`config.mk`:
```
export PLATFORM = asap7
export DESIGN_NAME = i2c_master
export DESIGN_NICKNAME = d
export VERILOG_FILES = /design/src/rtl/i2c_master.sv
export SDC_FILE = /design/constraint.sdc
export NUM_CORES = 1
export LEC_CHECK = 0
export BUFFER_PORTS_ARGS = -buffer_cell BUFx2_ASAP7_75t_R
export CAP_MARGIN = 10
export CORE_MARGIN = 2
export CORE_UTILIZATION = 45
export CORNER = BC
export CTS_BUF_LIST = BUFx4_ASAP7_75t_R BUFx8_ASAP7_75t_R
export CTS_CLUSTER_DIAMETER = 30
export DETAILED_ROUTE_END_ITERATION = 16
export GPL_ROUTABILITY_DRIVEN = 0
export PLACE_DENSITY = 0.76
export REMOVE_ABC_BUFFERS = 1
export SYNTH_ARGS = -nofsm -noshare
export SYNTH_HDL_FRONTEND = slang
export SYNTH_SLANG_ARGS = --single-unit
export TNS_END_PERCENT = 10
```
`constraint.sdc`:
```
# times in ps, capacitances in fF
create_clock -name clk -period 240 [get_ports clk]
set_input_delay 48 -clock clk [delete_from_list [all_inputs] [get_ports clk]]
set_output_delay 48 -clock clk [all_outputs]
set_load 0.5 [all_outputs]
```
`src/rtl/i2c_master.sv`:
```
// Single-master I2C register read/write engine driving open-drain SCL/SDA enables.
// Latency 4*(DIV+1) cycles per bit slot plus stretch; start is ignored while busy.
module i2c_master #(
  parameter int DIV = 124
) (
  input  logic       clk,
  input  logic       rst,
  input  logic       start,
  input  logic       rw,
  input  logic [6:0] slave_addr,
  input  logic [7:0] reg_addr,
  input  logic [7:0] wdata,
  output logic       busy,
  output logic       done,
  output logic       ack_err,
  output logic [7:0] rdata,
  output logic       scl_oe,
  output logic       sda_oe,
  input  logic       scl_i,
  input  logic       sda_i
);

  localparam int QW = (DIV > 0) ? $clog2(DIV + 1) : 1;
  localparam logic [QW-1:0] QMAX = QW'(DIV);

  typedef enum logic [3:0] {
    S_IDLE, S_START, S_ADDR_W, S_REG, S_DATA, S_RSTART,
    S_ADDR_R, S_READ, S_MNACK, S_ACK, S_STOP
  } state_t;

  state_t state, state_nxt, ack_src;

  logic          rw_q;
  logic [6:0]    addr_q;
  logic [7:0]    reg_q;
  logic [7:0]    wdata_q;
  logic [QW-1:0] qcnt;
  logic [1:0]    q;
  logic [2:0]    bcnt;
  logic          smp;
  logic [7:0]    rsh;
  logic [7:0]    tx_byte;
  logic          tx_bit;
  logic          hold;
  logic          tick;
  logic          slot_end;

  // The quarter counter freezes at the start of Q2 while a target stretches SCL.
  assign hold     = (state != S_IDLE) && (q == 2'd2) && (qcnt == '0) && !scl_i;
  assign tick     = (qcnt == QMAX) && !hold;
  assign slot_end = tick && (q == 2'd3);
  assign busy     = (state != S_IDLE);

  always_comb begin
    tx_byte = 8'h00;
    case (state)
      S_ADDR_W: tx_byte = {addr_q, 1'b0};
      S_REG:    tx_byte = reg_q;
      S_DATA:   tx_byte = wdata_q;
      S_ADDR_R: tx_byte = {addr_q, 1'b1};
      default:  tx_byte = 8'h00;
    endcase
    tx_bit = tx_byte[~bcnt];
  end

  always_ff @(posedge clk) begin
    if (rst) state <= S_IDLE;
    else     state <= state_nxt;
  end

  always_comb begin
    state_nxt = state;
    scl_oe    = 1'b0;
    sda_oe    = 1'b0;
    case (state)
      S_IDLE: if (start) state_nxt = S_START;
      S_START: begin
        sda_oe = q[1];
        if (slot_end) state_nxt = S_ADDR_W;
      end
      S_RSTART: begin
        scl_oe = (q == 2'd0);
        sda_oe = q[1];
        if (slot_end) state_nxt = S_ADDR_R;
      end
      S_ADDR_W, S_REG, S_DATA, S_ADDR_R: begin
        scl_oe = ~q[1];
        sda_oe = ~tx_bit;
        if (slot_end && bcnt == 3'd7) state_nxt = S_ACK;
      end
      S_READ: begin
        scl_oe = ~q[1];
        if (slot_end && bcnt == 3'd7) state_nxt = S_MNACK;
      end
      S_ACK: begin
        scl_oe = ~q[1];
        if (slot_end) begin
          if (smp) state_nxt = S_STOP;
          else begin
            case (ack_src)
              S_ADDR_W: state_nxt = S_REG;
              S_REG:    state_nxt = rw_q ? S_RSTART : S_DATA;
              S_ADDR_R: state_nxt = S_READ;
              default:  state_nxt = S_STOP;
            endcase
          end
        end
      end
      S_MNACK: begin
        scl_oe = ~q[1];
        if (slot_end) state_nxt = S_STOP;
      end
      S_STOP: begin
        scl_oe = (q == 2'd0);
        sda_oe = (q != 2'd3);
        if (slot_end) state_nxt = S_IDLE;
      end
      default: state_nxt = S_IDLE;
    endcase
  end

  always_ff @(posedge clk) begin
    if (rst) begin
      rw_q    <= 1'b0;
      addr_q  <= 7'h00;
      reg_q   <= 8'h00;
      wdata_q <= 8'h00;
      qcnt    <= '0;
      q       <= 2'd0;
      bcnt    <= 3'd0;
      smp     <= 1'b0;
      rsh     <= 8'h00;
      ack_src <= S_IDLE;
      done    <= 1'b0;
      ack_err <= 1'b0;
      rdata   <= 8'h00;
    end else begin
      done <= 1'b0;
      if (state == S_IDLE) begin
        qcnt <= '0;
        q    <= 2'd0;
        bcnt <= 3'd0;
        if (start) begin
          rw_q    <= rw;
          addr_q  <= slave_addr;
          reg_q   <= reg_addr;
          wdata_q <= wdata;
          ack_err <= 1'b0;
        end
      end else begin
        if (!hold) qcnt <= (qcnt == QMAX) ? '0 : qcnt + QW'(1);
        if (tick) q <= q + 2'd1;
        if (tick && q == 2'd2) begin
          smp <= sda_i;
          if (state == S_READ) rsh <= {rsh[6:0], sda_i};
        end
        if (state_nxt == S_ACK && state != S_ACK) ack_src <= state;
        if (slot_end) begin
          if (state inside {S_ADDR_W, S_REG, S_DATA, S_ADDR_R, S_READ}) bcnt <= bcnt + 3'd1;
          if (state == S_ACK && smp) ack_err <= 1'b1;
          if (state == S_STOP) begin
            done <= 1'b1;
            if (rw_q && !ack_err) rdata <= rsh;
          end
        end
      end
    end
  end

endmodule

```
`asap7_excerpts/config.mk`:
```
# Excerpt of asap7/config.mk
# A value set with ?= is a default, which the design's own settings replace.
export DONT_USE_CELLS          = *x1p*_ASAP7* *xp*_ASAP7*
export DONT_USE_CELLS          += SDF* ICG*
export PLACE_DENSITY ?= 0.60
export MIN_ROUTING_LAYER       ?= M2
export MIN_CLK_ROUTING_LAYER   ?= M4
export MAX_ROUTING_LAYER       ?= M7
```
`asap7_excerpts/tech.lef`:
```
# Excerpt of asap7/lef/asap7_tech_1x_201209.lef
LAYER M1
  TYPE ROUTING ;
  DIRECTION VERTICAL ;
  PITCH 0.036 ;
  WIDTH 0.018 ;
END M1
LAYER M2
  TYPE ROUTING ;
  DIRECTION HORIZONTAL ;
  WIDTH 0.018 ;
  PITCH 0.045 0.036 ;
END M2
LAYER M3
  TYPE ROUTING ;
  DIRECTION VERTICAL ;
  PITCH 0.036 ;
  WIDTH 0.018 ;
END M3
LAYER M4
  TYPE ROUTING ;
  DIRECTION HORIZONTAL ;
  PITCH 0.048 ;
  WIDTH 0.024 ;
END M4
LAYER M5
  TYPE ROUTING ;
  DIRECTION VERTICAL ;
  PITCH 0.048 ;
  WIDTH 0.024 ;
END M5
LAYER M6
  TYPE ROUTING ;
  DIRECTION HORIZONTAL ;
  PITCH 0.064 ;
  WIDTH 0.032 ;
END M6
LAYER M7
  TYPE ROUTING ;
  DIRECTION VERTICAL ;
  PITCH 0.064 ;
  WIDTH 0.032 ;
  TYPE ROUTING ;
  DIRECTION VERTICAL ;
END M7
# Excerpt of asap7/lef/asap7sc7p5t_28_R_1x_220121a.lef
SITE asap7sc7p5t
  CLASS CORE ;
  SIZE 0.054 BY 0.270 ;
END asap7sc7p5t
```
`asap7_excerpts/setRC.tcl`:
```
# Excerpt of asap7/setRC.tcl
# Resistance in kohm and capacitance in fF, per um of wire. Final timing uses extracted values instead.
set_layer_rc -layer M2 -resistance 4.62311E-02 -capacitance 1.84542E-01
set_layer_rc -layer M3 -resistance 3.63251E-02 -capacitance 1.53955E-01
set_layer_rc -layer M4 -resistance 2.03083E-02 -capacitance 1.89434E-01
set_layer_rc -layer M5 -resistance 1.93005E-02 -capacitance 1.71593E-01
set_layer_rc -layer M6 -resistance 1.18619E-02 -capacitance 1.76146E-01
set_layer_rc -layer M7 -resistance 1.25311E-02 -capacitance 1.47030E-01
set_wire_rc -signal -resistance 3.23151E-02 -capacitance 1.73323E-01
set_wire_rc -clock -resistance 5.13971E-02 -capacitance 1.44549E-01
```
`asap7_excerpts/cells.lib`:
```
/* Excerpt of the cell library that the flow read, with its values unchanged. Cells: for some kinds
   of gate, the type with the most instances after synthesis (run 1). Some cells of the worst setup
   path after layout (run 1) are included. Delay tables are given for some arcs of that path. Where
   several tables fit an arc's edges, the slowest sets its delay; tables that set no delay on this
   path are left out. Units and nominal conditions, the same in each file, are given once. Other
   cells, attributes and tables are omitted. */
/* asap7/lib/NLDM/asap7sc7p5t_AO_RVT_FF_nldm_211120.lib.gz */
library (asap7sc7p5t_AO_RVT_FF_nldm_211120) {
  delay_model : table_lookup;
  capacitive_load_unit (1,ff);
  leakage_power_unit : "1pW";
  time_unit : "1ps";
  voltage_unit : "1V";
  input_threshold_pct_fall : 50;
  input_threshold_pct_rise : 50;
  nom_temperature : 0;
  nom_voltage : 0.77;
  output_threshold_pct_fall : 50;
  output_threshold_pct_rise : 50;
  slew_lower_threshold_pct_fall : 10;
  slew_lower_threshold_pct_rise : 10;
  slew_upper_threshold_pct_fall : 90;
  slew_upper_threshold_pct_rise : 90;
  operating_conditions (PVT_0P77V_0C) {
    process : 1;
    temperature : 0;
    voltage : 0.77;
  }
  lu_table_template (delay_template_7x7_x1) {
    variable_1 : input_net_transition;
    variable_2 : total_output_net_capacitance;
  }
  cell (AO221x1_ASAP7_75t_R) {
    area : 0.1458;
    pin (Y) {
      direction : output;
      function : "(A1 * A2) + (B1 * B2) + (C)";
      timing () {
        related_pin : "B1";
        timing_sense : positive_unate;
        timing_type : combinational;
        when : "(A1 * !A2 * B2 * !C)";
        cell_fall (delay_template_7x7_x1) {
          index_1 ("5, 10, 20, 40, 80, 160, 320");
          index_2 ("0.72, 1.44, 2.88, 5.76, 11.52, 23.04, 46.08");
          values ( \
            "18.9433, 21.4987, 25.7485, 33.1131, 46.804, 73.5216, 126.769", \
            "20.1739, 22.728, 26.9718, 34.3538, 48.0323, 74.7578, 128.008", \
            "22.983, 25.516, 29.7602, 37.0739, 50.7698, 77.4887, 130.735", \
            "27.4806, 30.0588, 34.447, 41.9066, 55.4943, 82.2339, 135.474", \
            "33.7214, 36.3988, 40.7846, 48.3255, 62.1979, 89.0992, 142.342", \
            "42.3718, 45.2778, 49.8501, 57.498, 71.3499, 98.2934, 151.897", \
            "54.7402, 57.9834, 62.9712, 70.942, 84.9556, 111.766, 165.173" \
          );
        }
      }
    }
    pin (A1) {
      direction : input;
      capacitance : 0.524398;
    }
    pin (A2) {
      direction : input;
      capacitance : 0.490212;
    }
    pin (B1) {
      direction : input;
      capacitance : 0.570435;
    }
    pin (B2) {
      direction : input;
      capacitance : 0.537586;
    }
    pin (C) {
      direction : input;
      capacitance : 0.534412;
    }
  }
}
/* asap7/lib/NLDM/asap7sc7p5t_INVBUF_RVT_FF_nldm_220122.lib.gz */
library (asap7sc7p5t_INVBUF_RVT_FF_nldm_211120) {
  lu_table_template (delay_template_7x7_x1) {
    variable_1 : input_net_transition;
    variable_2 : total_output_net_capacitance;
  }
  cell (BUFx3_ASAP7_75t_R) {
    area : 0.08748;
    pin (Y) {
      direction : output;
      function : "A";
      timing () {
        related_pin : "A";
        timing_sense : positive_unate;
        timing_type : combinational;
        cell_fall (delay_template_7x7_x1) {
          index_1 ("5, 10, 20, 40, 80, 160, 320");
          index_2 ("1.44, 2.88, 5.76, 11.52, 23.04, 46.08, 92.16");
          values ( \
            "12.1753, 13.7857, 16.5021, 21.2998, 30.376, 48.2728, 83.9723", \
            "13.7892, 15.4008, 18.1104, 22.91, 31.9999, 49.9048, 85.5989", \
            "16.8735, 18.4813, 21.196, 26.0084, 35.091, 52.977, 88.6855", \
            "21.4569, 23.1935, 26.0286, 30.9357, 40.0614, 57.9568, 93.6266", \
            "27.9178, 29.7985, 32.795, 37.8172, 47.0131, 64.9496, 100.498", \
            "36.7644, 38.8452, 42.1467, 47.4446, 56.6964, 74.5096, 110.114", \
            "49.6091, 51.953, 55.6697, 61.3955, 71.0156, 88.8578, 124.479" \
          );
        }
      }
    }
    pin (A) {
      direction : input;
      capacitance : 0.693513;
    }
  }
}
/* asap7/lib/NLDM/asap7sc7p5t_OA_RVT_FF_nldm_211120.lib.gz */
library (asap7sc7p5t_OA_RVT_FF_nldm_211120) {
  cell (OA211x2_ASAP7_75t_R) {
    area : 0.11664;
    leakage_power () {
      value : 109.87;
    }
    pin (Y) {
      direction : output;
      function : "(A1 * B * C) + (A2 * B * C)";
    }
    pin (A1) {
      direction : input;
      capacitance : 0.541166;
    }
    pin (A2) {
      direction : input;
      capacitance : 0.570419;
    }
    pin (B) {
      direction : input;
      capacitance : 0.437017;
    }
    pin (C) {
      direction : input;
      capacitance : 0.447261;
    }
  }
}
/* asap7/lib/NLDM/asap7sc7p5t_SIMPLE_RVT_FF_nldm_211120.lib.gz */
library (asap7sc7p5t_SIMPLE_RVT_FF_nldm_250407) {
  cell (NAND2x1_ASAP7_75t_R) {
    area : 0.08748;
    cell_leakage_power : 73.0228;
    leakage_power () {
      value : 73.0228;
    }
    pin (Y) {
      direction : output;
      function : "(!A) + (!B)";
    }
    pin (A) {
      direction : input;
      capacitance : 1.07898;
    }
    pin (B) {
      direction : input;
      capacitance : 1.08055;
    }
  }
}
/* asap7/lib/NLDM/asap7sc7p5t_SEQ_RVT_FF_nldm_220123.lib */
library (asap7sc7p5t_SEQ_RVT_FF_nldm_220123) {
  lu_table_template (delay_template_7x7) {
    variable_1 : input_net_transition;
    variable_2 : total_output_net_capacitance;
  }
  cell (DFFHQNx1_ASAP7_75t_R) {
    area : 0.2916;
    leakage_power () {
      value : 150.698;
    }
    pin (QN) {
      direction : output;
      function : "IQN";
      timing () {
        related_pin : "CLK";
        timing_sense : non_unate;
        timing_type : rising_edge;
        cell_fall (delay_template_7x7) {
          index_1 ("5, 10, 20, 40, 80, 160, 320");
          index_2 ("0.72, 1.44, 2.88, 5.76, 11.52, 23.04, 46.08");
          values ( \
            "32.221, 35.789, 41.5655, 50.4255, 65.2031, 92.4605, 145.878", \
            "33.746, 37.3171, 43.095, 51.954, 66.7169, 93.9906, 147.409", \
            "36.461, 40.0331, 45.8049, 54.6668, 69.46, 96.7046, 150.123", \
            "40.3932, 43.9543, 49.7248, 58.5865, 73.3693, 100.627, 154.045", \
            "45.564, 49.1282, 54.8955, 63.7651, 78.5317, 105.809, 159.231", \
            "52.3004, 55.8437, 61.6145, 70.4879, 85.2735, 112.537, 165.966", \
            "60.604, 64.1543, 69.9242, 78.7897, 93.5819, 120.861, 174.31" \
          );
        }
      }
    }
    pin (CLK) {
      direction : input;
      capacitance : 0.52201;
    }
    pin (D) {
      direction : input;
      capacitance : 0.62135;
    }
    ff (IQN,IQNN) {
      clocked_on : "CLK";
      next_state : "!D";
    }
  }
}
```
# Use of the excerpt's cells after synthesis (run 1)
[synth_cells_by_type]
columns = ["lib_cell", "n", "total_area_um2"]
rows = [
  ["DFFHQNx1", 63, 18.371],
  ["NAND2x1", 56, 4.899],
  ["OA211x2", 50, 5.832],
  ["AO221x1", 3, 0.437],
  ["BUFx3", 3, 0.262],
  ["types not in the excerpt (23)", 175, 15.251],
  ["all cells", 350, 45.052],
]

# Slew, load and delay along the final worst setup path (run 1)
# With extracted wires. A load is pins plus wire; the timer also models wire resistance, so a delay can differ from the table's value at that load.
[layout_path_start]
kind = "reg2out"
launch_clk_at_ps = 45.9
[layout_arcs]
columns = ["lib_cell", "pins", "edge_in_out", "input_wire_delay_ps", "in_slew_ps", "output_load_fF", "cell_delay_ps", "out_arrival_ps"]
rows = [
  ["DFFHQNx1", "CLK to QN", "rise to fall", 0.0, 16.2, 4.13, 48.3, 94.2],
  ["BUFx6f", "A to Y", "fall to fall", 0.7, 32.3, 5.94, 20.7, 115.5],
  ["OR3x1", "A to Y", "fall to fall", 0.9, 9.9, 2.90, 26.0, 142.4],
  ["OA21x2", "A1 to Y", "fall to fall", 0.2, 19.6, 0.65, 18.8, 161.4],
  ["OA211x2", "B to Y", "fall to fall", 0.1, 6.2, 0.71, 24.5, 185.9],
  ["OR3x1", "B to Y", "fall to fall", 0.1, 9.3, 0.71, 20.1, 206.0],
  ["AO221x1", "B1 to Y", "fall to fall", 0.1, 8.6, 1.00, 20.8, 226.9],
  ["BUFx3", "A to Y", "fall to fall", 0.1, 10.2, 0.82, 13.1, 240.1],
]
[layout_capture]
arrival_ps = 240.2
required_time_ps = 192.0
setup_slack_ps = -48.2

==> key figures, run 1 <==
Outcome
  – Status: finished with violations
  – Failing checks: setup timing

Timing
  – Clock Skew: 2.33 ps
  – Unrepaired setup endpoints after global routing: yes
  – Tmin final: 288 ps
  – Fin worst setup slack: -48.2 ps
  – Final Hold Viols: 0
  – Worst Tran Pin Value: 65.0 ps
  – # setup viols final: 3
  – Hold_ws: 16.0 ps
  – Max Clk Rate: 3.47 GHz
  – Max Slew Vio Count: 0
  – Crit share post-route: 120%
  – Rel. slew slack: 79.7%

Critical path
  – CP cell instances: BUFx6f, OR3x1, OA21x2, OA211x2, OR3x1, AO221x1, BUFx3
  – Worst Setup Start Kind: flip-flop
  – Highest-delay cell along the critical path: DFFHQNx1
  – Max incr delay on CP: 48 ps
  – Critical path required time: 192 ps
  – Critical Path AT: 240 ps
  – Buf/Inv on CP: 2
  – CP dominant cell by count: OR3x1
  – CP delay by family, top: compound AO/OA/AOI/OAI gates
  – CP Max Fanout: 6
  – Setup Crit Path Kind: flip-flop to output pin
  – CP endpoint kind: output pin

Floorplanning
  – Std cell rows: 36
  – Die width: 14.0 um
  – Die Y: 14.0 um
  – Num ports: 42
  – Area of the core: 96.6 um^2
  – Initial Utilization: 46.6%
  – Die area: 196 um^2

Drt
  – Via count: 3396
  – Starting DRT DRC Count: 101
  – Via density: 6.99
  – WL final: 894 um
  – Drt wl/cell: 1.84 um
  – Routed Antenna Nets: 0
  – Drc violations: 0
  – Drt pass-1 iters: 4

Clock network
  – CTS root buffer: BUFx4
  – CTS tree: built
  – Worst-Skew Late Latency: 46 ps
  – Num CTS Buffers: 9
  – Clock Sinks: 63
  – CTS clock-pin slew for the worst setup and hold paths: 16 ps
  – CTS Hold Buffers Added: 0
  – Clock Path Buffers: 2
  – H-Tree Depth: 3

Global route
  – Gr ovfl total: 0
  – Largest net degree at the start of global routing: 31
  – First-pass GRT wire length: 1.47 mm
  – Gr usage total: 5.64%
  – Vias in the first global route: 3211

Cells and area
  – Final instance area: 53.2 um^2
  – Fill cells: 538
  – Final core occ: 55.1%
  – Synth-to-Final Area Change: 18.1%
  – Fraction of layout cells with a size suffix above 1: 43.0%
  – Layout net count: 438
  – Antenna cells: 0

Logic synthesis
  – Asr flop ratio synth: 0%
  – Syn avg cell area: 0.129 um^2
  – Leading area contributor after synthesis: DFFHQNx1
  – Part of the Yosys area used for sequential elements: 40.8%
  – Unique masters post-synth: 28
  – Most frequent cell after synthesis: DFFHQNx1
  – Cells after Synth: 350
  – Seq cells post-synth: 63
  – Warnings, synthesis: 1
  – Syn Std Cell Area: 45.1 um^2
  – Share of Yosys cell area claimed by the top area cell type: 40.8%
  – Commonest cells in the synthesized netlist: 63 x DFFHQNx1, 56 x NAND2x1, 50 x OA211x2
  – Area contributors post-synth: DFFHQNx1 41%, OA211x2 13%, NAND2x1 11%, AO21x1 3.3%, BUFx2 3.2%
  – Ys flop type: DFFHQNx1

Power
  – P_leak: 37.3 nW
  – Power per standard cell area: 14600 mW/mm^2
  – Total power: 0.779 mW
  – Peak VDD IR: 6420 uV

Placed design
  – I/O Buffers: 41
  – Placed cell areas: 51.0 um^2
  – DP Wirelength: 661 um

Job
  – Max-Cap Viols: 0

Worst hold path
  – Worst Hold Class: primary input to flip-flop
## where the power goes
part	internal [mW]	switching, mW
combinational	0.0433	0.0377
clock	0.119	0.153
sequential	0.414	0.0115
total	0.576	0.202
## timing repair
item,CTS,global route
setup buffers,3,0
endpoints found under the setup margin,3,15
gates resized for setup,7,7
gates cloned,0,0
pin swaps,7,4
## routing by layer
layer | track usage (%) | up-vias | routed length [um]
M6 | 0 | 0 | 0
M7 | 0 | - | 0
M4 | 2.80 | 45 | 92
M3 | 10.7 | 218 | 428
M2 | 12.1 | 1779 | 341
M5 | 2.02 | 0 | 31
M1 | - | 1354 | -
## cell families after synthesis
kind of cell	Yosys count	synth area share, %
AND/OR/NAND/NOR	134	27.5
AO/OA/AOI/OAI	89	22.0
flip-flops	63	40.8
buffers and inverters	58	7.67
XOR/XNOR	5	1.78
adder cells (fa/ha/maj)	1	0.291
## cell usage in the layout (no fill, tap or decap), types with 2 or more instances in the layout
master     n
INVx2      6
OR5x1      6
NAND2x1   55
AOI21x1    2
INVx1     30
AND4x1    12
XNOR2x2    3
AO32x1     2
OR3x1     10
OA21x2    10
XOR2x2     2
AO21x1    17
BUFx4      9
BUFx2     39
OR4x1     11
BUFx6f    10
BUFx3     24
OA211x2   50
AO221x1    3
OR2x2      9
NOR2x1    10
INVx4      2
AND3x1    10
OAI21x1    3
AND2x2     7
DFFHQNx1  62
## layout make-up
cell class	instances	area (um^2)	share of cell area [%]
clock inverters	6	0.423	0.795
inverters	33	1.49	2.80
well taps	72	2.10	3.95
flip-flops and latches	63	18.4	34.6
clock buffers	10	1.09	2.06
repair buffers	73	6.40	12.0
multi-input cells	229	23.3	43.8
## per-stage QoR
step	cells	TNS [ps]	setup slack, ps
after global placement	467	-5.22	-5.22
after floorplan	325	-1290	-48.6
after CTS	486	-82.2	-46.1
after detailed placement	467	-6.74	-6.74
final	486	-61.4	-48.2
after global routing	486	-79.6	-55.0
## state kept, by name, indices dropped and copies added (netlist names)
signal	count
rdata	8
reg_q	8
rsh	8
wdata_q	8
addr_q	7
qcnt	7
ack_src	4
state	4
bcnt	3
q	2
ack_err	1
done	1
rw_q	1
smp	1
## worst paths after layout
check,from,endpoint,slack (ps),cells past startpoint
worst max-delay path,state[1],sda_oe,-48,7
worst min-delay path,rst,state[2],16,2
worst min register to register,qcnt[0],qcnt[0],48,1
worst max register to register,state[0],addr_q[0],6,8
Power figures use the tool's default switching activity.
==> inputs of run 2 (changes only) <==
SETUP_SLACK_MARGIN = 20.0   (was default)
==> run 2 against run 1 <==
  * The flow still finishes with violations (setup timing)
  * Register-to-register slack worse by 9.6 ps
  * Worst setup slack worse by 0.73 ps
  * Global-route usage barely moved
  * Combinational power up 13%
  * Sequential power about the same
  * Power rose by 1.5%
  * Sequential cell count unchanged
==> key figures, run 2 (same netlist as run 1, synthesis figures left out) <==
Outcome
  – Status: finished with violations
  – Failing checks: setup timing

Critical path
  – CP dominant cell by count: OR3x1
  – Worst Setup Start Kind: flip-flop
  – CP delay by family, top: compound AO/OA/AOI/OAI gates
  – Critical Path AT: 241 ps
  – Highest-delay cell along the critical path: DFFHQNx1
  – Setup Crit Path Kind: flip-flop to output pin
  – CP Max Fanout: 6
  – FF-to-FF End: rsh[7]
  – R2r setup slk: -3 ps
  – Buf/Inv on CP: 2
  – CP endpoint kind: output pin
  – CP cell instances: BUFx6f, OR3x1, OA21x2, OA211x2, OR3x1, AO221x1, BUFx3
  – Worst r2r path cells: 10
  – Max incr delay on CP: 49 ps
  – Critical R2R Launch: state[0]
  – Critical path required time: 192 ps
  – Crit. Startpoint: state[1]

Cells and area
  – Fraction of layout cells with a size suffix above 1: 45.7%
  – Most frequent cells in the layout: 62 x DFFHQNx1, 50 x OA211x2, 49 x NAND2x1, 38 x BUFx2, 30 x INVx1
  – Antenna cells: 0
  – Layout net count: 442
  – Synth-to-Final Area Change: 20.6%
  – Most common cell after layout, fill and taps aside: DFFHQNx1

Clock network
  – Clock Path Buffers: 2
  – CTS clock-pin slew for the worst setup and hold paths: 16 ps
  – CTS tree: built
  – Worst-Skew Late Latency: 46 ps
  – H-Tree Depth: 3
  – CTS root buffer: BUFx4
  – Clock Sinks: 63
  – Num CTS Buffers: 9

Worst hold path
  – Hold endpoint: state[2]
  – Hold wc startpoint: rst
  – Worst Hold Class: primary input to flip-flop
  – Worst hold stages: 2

Floorplanning
  – Std cell rows: 36
  – Area of the core: 96.6 um^2
  – Die area: 196 um^2
  – Initial Utilization: 46.6%
  – Num ports: 42
  – Die Y: 14.0 um
  – Die width: 14.0 um

Global route
  – Gr ovfl total: 0
  – Vias in the first global route: 3217
  – Gr usage total: 5.66%
  – First-pass GRT wire length: 1.48 mm
  – Largest net degree at the start of global routing: 31

Timing
  – Unrepaired setup endpoints after global routing: yes
  – # setup viols final: 8
  – Worst Tran Pin Value: 52.6 ps
  – Clock Skew: 2.45 ps
  – Max Clk Rate: 3.46 GHz
  – Final Hold Viols: 0
  – Fin worst setup slack: -48.9 ps
  – Max Slew Vio Count: 0
  – Rel. slew slack: 83.6%
  – Crit share post-route: 120%
  – Hold_ws: 17.3 ps
  – Tmin final: 289 ps
  – Final setup TNS: -92.7 ps

Drt
  – Drc violations: 0
  – Via count: 3401
  – M2 Routed Length: 344 um
  – Starting DRT DRC Count: 105
  – Drt pass-1 iters: 4
  – Via density: 6.94
  – Drt wl/cell: 1.85 um
  – M4 WL: 89 um
  – WL final: 906 um
  – Routed Antenna Nets: 0
  – M3 wire len: 440 um

Power
  – Power per standard cell area: 14500 mW/mm^2
  – P_leak: 38.5 nW
  – Total power: 0.790 mW
  – Peak VDD IR: 6450 uV

Placed design
  – Dpl ws: -6.74 ps
  – DP Wirelength: 661 um
  – I/O Buffers: 41

Job
  – Max-Cap Viols: 0
## run 2: per-layer routing
layer / global-route usage (%) / vias to the layer above / part of all wire (%)
M5: 1.98 / 2 / 3.3
M7: 0 / - / 0
M1: - / 1362 / -
M2: 12.2 / 1788 / 38
M6: 0 / 0 / 0
M4: 2.80 / 45 / 9.8
M3: 10.8 / 204 / 49
## run 2: where the power goes
group	internal, mW	switching (mW)	leakage, nW
clock	0.119	0.153	1.11
sequential	0.414	0.0126	10.3
combinational	0.0502	0.0410	27.1
total	0.583	0.207	38.5
## run 2: layout make-up
cell class	count	area [um^2]
fillers	537	42.3
inverters	33	1.49
clock inverters	6	0.423
flip-flops and latches	63	18.4
well taps	72	2.10
repair buffers	77	7.00
clock buffers	10	1.09
multi-input cells	229	23.8
## run 2: through the flow
stage / cells / area [um^2] / utilization, %
2_1_floorplan: 325 / 43.0 / -
3_3_place_gp: 467 / 51.0 / 52.8
3_5_place_dp: 467 / 51.0 / 52.8
4_1_cts: 486 / 53.2 / 55.1
5_1_grt: 490 / 54.3 / 56.3
6_report: 490 / 54.3 / 56.3
## run 2: worst max path at each step
| stage | endpoint | cells after the start |
|---|---|---|
| global route | sda_oe | 7 |
| finish | sda_oe | 7 |
| detailed placement | sda_oe | 7 |
| CTS | sda_oe | 7 |
| global placement | sda_oe | 7 |
| floorplan | state[0] | 4 |
## run 2: what timing repair did
item,4_1_cts,5_1_grt
endpoints found under the setup margin,15,36
pin swaps,7,33
resized for setup,11,17
hold buffers,0,0
setup buffers,3,4
==> inputs of run 3 (changes only) <==
PLACE_DENSITY = 0.78   (was 0.76)
clock period = 236 ps   (was 240 ps; I/O delays follow)
==> run 3 against run 2 <==
  * The run still ends with setup timing unresolved
  * Sequential cell count is the same
  * Non-clock buffer count shrank 4
  * Die area is the same
  * Clock-buffer cell count is the same
==> key figures, run 3 (same netlist as run 1, synthesis figures left out) <==
Critical path
  – Critical path required time: 189 ps
  – CP delay by family, top: compound AO/OA/AOI/OAI gates
  – Max incr delay on CP: 51 ps
  – CP cell instances: BUFx6f, OR4x1, AO21x1, OA211x2, OR3x1, AO221x1, BUFx3
  – CP endpoint kind: output pin
  – Buf/Inv on CP: 2
  – Setup Crit Path Kind: flip-flop to output pin
  – CP Max Fanout: 6
  – Worst Setup Start Kind: flip-flop
  – Critical Path AT: 238 ps
  – Highest-delay cell along the critical path: DFFHQNx2

Drt
  – Drt pass-1 iters: 4
  – Drc violations: 0
  – Drt wl/cell: 1.76 um
  – Via count: 3281
  – Via density: 6.75
  – WL final: 855 um
  – Routed Antenna Nets: 0
  – Starting DRT DRC Count: 162

Clock network
  – H-Tree Depth: 3
  – Clock Sinks: 63
  – CTS root buffer: BUFx4
  – CTS clock-pin slew for the worst setup and hold paths: 15 ps
  – Worst-Skew Late Latency: 45 ps
  – Clock Path Buffers: 2
  – CTS tree: built
  – Num CTS Buffers: 9
  – CTS Hold Buffers Added: 0

Timing
  – Final Hold Viols: 0
  – Fin worst setup slack: -49.3 ps
  – Max Slew Vio Count: 0
  – Worst Tran Pin Value: 70.4 ps
  – Unrepaired setup endpoints after global routing: yes
  – Tmin final: 285 ps
  – Final setup TNS: -76.1 ps
  – Max Clk Rate: 3.51 GHz
  – Clock Skew: 2.42 ps
  – Crit share post-route: 121%
  – # setup viols final: 7
  – Rel. slew slack: 78.0%

Power
  – Internal: 0.576 mW
  – Switch share: 25.9%
  – P_leak: 36.3 nW
  – Sw power: 0.201 mW
  – Power per standard cell area: 14800 mW/mm^2
  – Seq pwr share: 55.7%
  – Peak VDD IR: 4680 uV
  – Clock network power share: 34.1%
  – Combinational Power Share: 10.3%

Cells and area
  – Layout net count: 438
  – Synth-to-Final Area Change: 17.0%
  – Antenna cells: 0
  – Fraction of layout cells with a size suffix above 1: 43.0%
  – Most frequent cells in the layout: 62 x DFFHQNx1, 56 x NAND2x1, 50 x OA211x2, 40 x BUFx2, 31 x INVx1
  – Most common cell after layout, fill and taps aside: DFFHQNx1
  – Register area: 18.4 um^2
  – Fill cells: 495
  – Multi-input gate area: 23.3 um^2

Floorplanning
  – Num ports: 42
  – Std cell rows: 36
  – Area of the core: 96.6 um^2
  – Die Y: 14.0 um
  – Initial Utilization: 46.6%
  – Die width: 14.0 um
  – Die area: 196 um^2

Global route
  – First-pass GRT wire length: 1.39 mm
  – Gr usage total: 5.34%
  – Gr ovfl total: 0
  – Largest net degree at the start of global routing: 47
  – Vias in the first global route: 3079

Placed design
  – DP Wirelength: 646 um
  – Dpl ws: -5.15 ps
  – I/O Buffers: 41

Worst hold path
  – Worst Hold Class: primary input to flip-flop

Job
  – Max-Cap Viols: 0

Outcome
  – Status: finished with violations
  – Failing checks: setup timing
run 3: changes by cell type in the layout (fill, tap and decap cells not counted), moves of 2 or more:
cell	change
BUFx3	+2
NAND2x2	-7
NAND2x1	+7
BUFx2	+2
BUFx6f	-8
run 3: path summary, 6_finish.rpt:
| path | slack (ps) | from | depth (start not counted) | endpoint |
|---|---|---|---|---|
| worst max-delay path | -49 | state[0] | 7 | sda_oe |
| worst min-delay path | 16 | rst | 2 | state[2] |
| worst max register to register | -3 | state[0] | 7 | rsh[0] |
| worst min register to register | 47 | qcnt[0] | 1 | qcnt[0] |
run 3: area by class of cell:
class | instances | share of cell area [%]
Inverter | 33 | 2.79
Clock buffer | 10 | 1.94
Timing Repair Buffer | 73 | 11.4
Clock inverter | 6 | 0.830
Multi-Input combinational cell | 229 | 44.2
Tap cell | 72 | 3.98
Sequential cell | 63 | 34.9
run 3: stage by stage:
stage / power [mW] / instances / hold WS (ps) / cell area, um^2 / utilization, %
final: 0.777 / 486 / 15.5 / 52.7 / 54.6
after global routing: 0.797 / 486 / 13.8 / 52.7 / 54.6
after CTS: 0.780 / 486 / 14.7 / 52.5 / 54.4
after detailed placement: 0.524 / 469 / 48.0 / 51.0 / 52.8
after global placement: 0.524 / 469 / 46.8 / 51.0 / 52.8
after floorplan: 0.501 / 325 / 41.9 / 43.0 / -
run 3: power groups by stage:
stage / clock network [mW] / registers, mW / logic (mW)
5_1_grt: 0.280 / 0.433 / 0.0834
3_3_place_gp: 0 / 0.447 / 0.0771
6_report: 0.265 / 0.433 / 0.0797
4_1_cts: 0.269 / 0.433 / 0.0788
3_5_place_dp: 0 / 0.447 / 0.0776
2_1_floorplan: 0 / 0.447 / 0.0539
run 3: layer usage:
metal	GRT usage [%]	part of all wire (%)	up-vias	routed length [um]
M7	0	0	-	0
M6	0	0	0	0
M5	2.04	4.2	0	36
M4	2.82	9.5	34	81
M3	9.95	47	174	398
M2	11.4	40	1719	338
M1	-	-	1354	-
run 3: timing repair:
item / CTS / global route
resized for setup: 3 / 7
pin swaps: 8 / 4
setup buffers: 1 / 0
cloned: 0 / 0
setup endpoints to repair: 12 / 33
run 3: worst register-to-register path, stage by stage, from the launching register on:
cell and delay, ps:
DFFHQNx2 51, BUFx3 29, AND4x1 21, OR4x1 29, OR2x2 19, OR5x2 51, NAND2x1 11, OA211x2 20
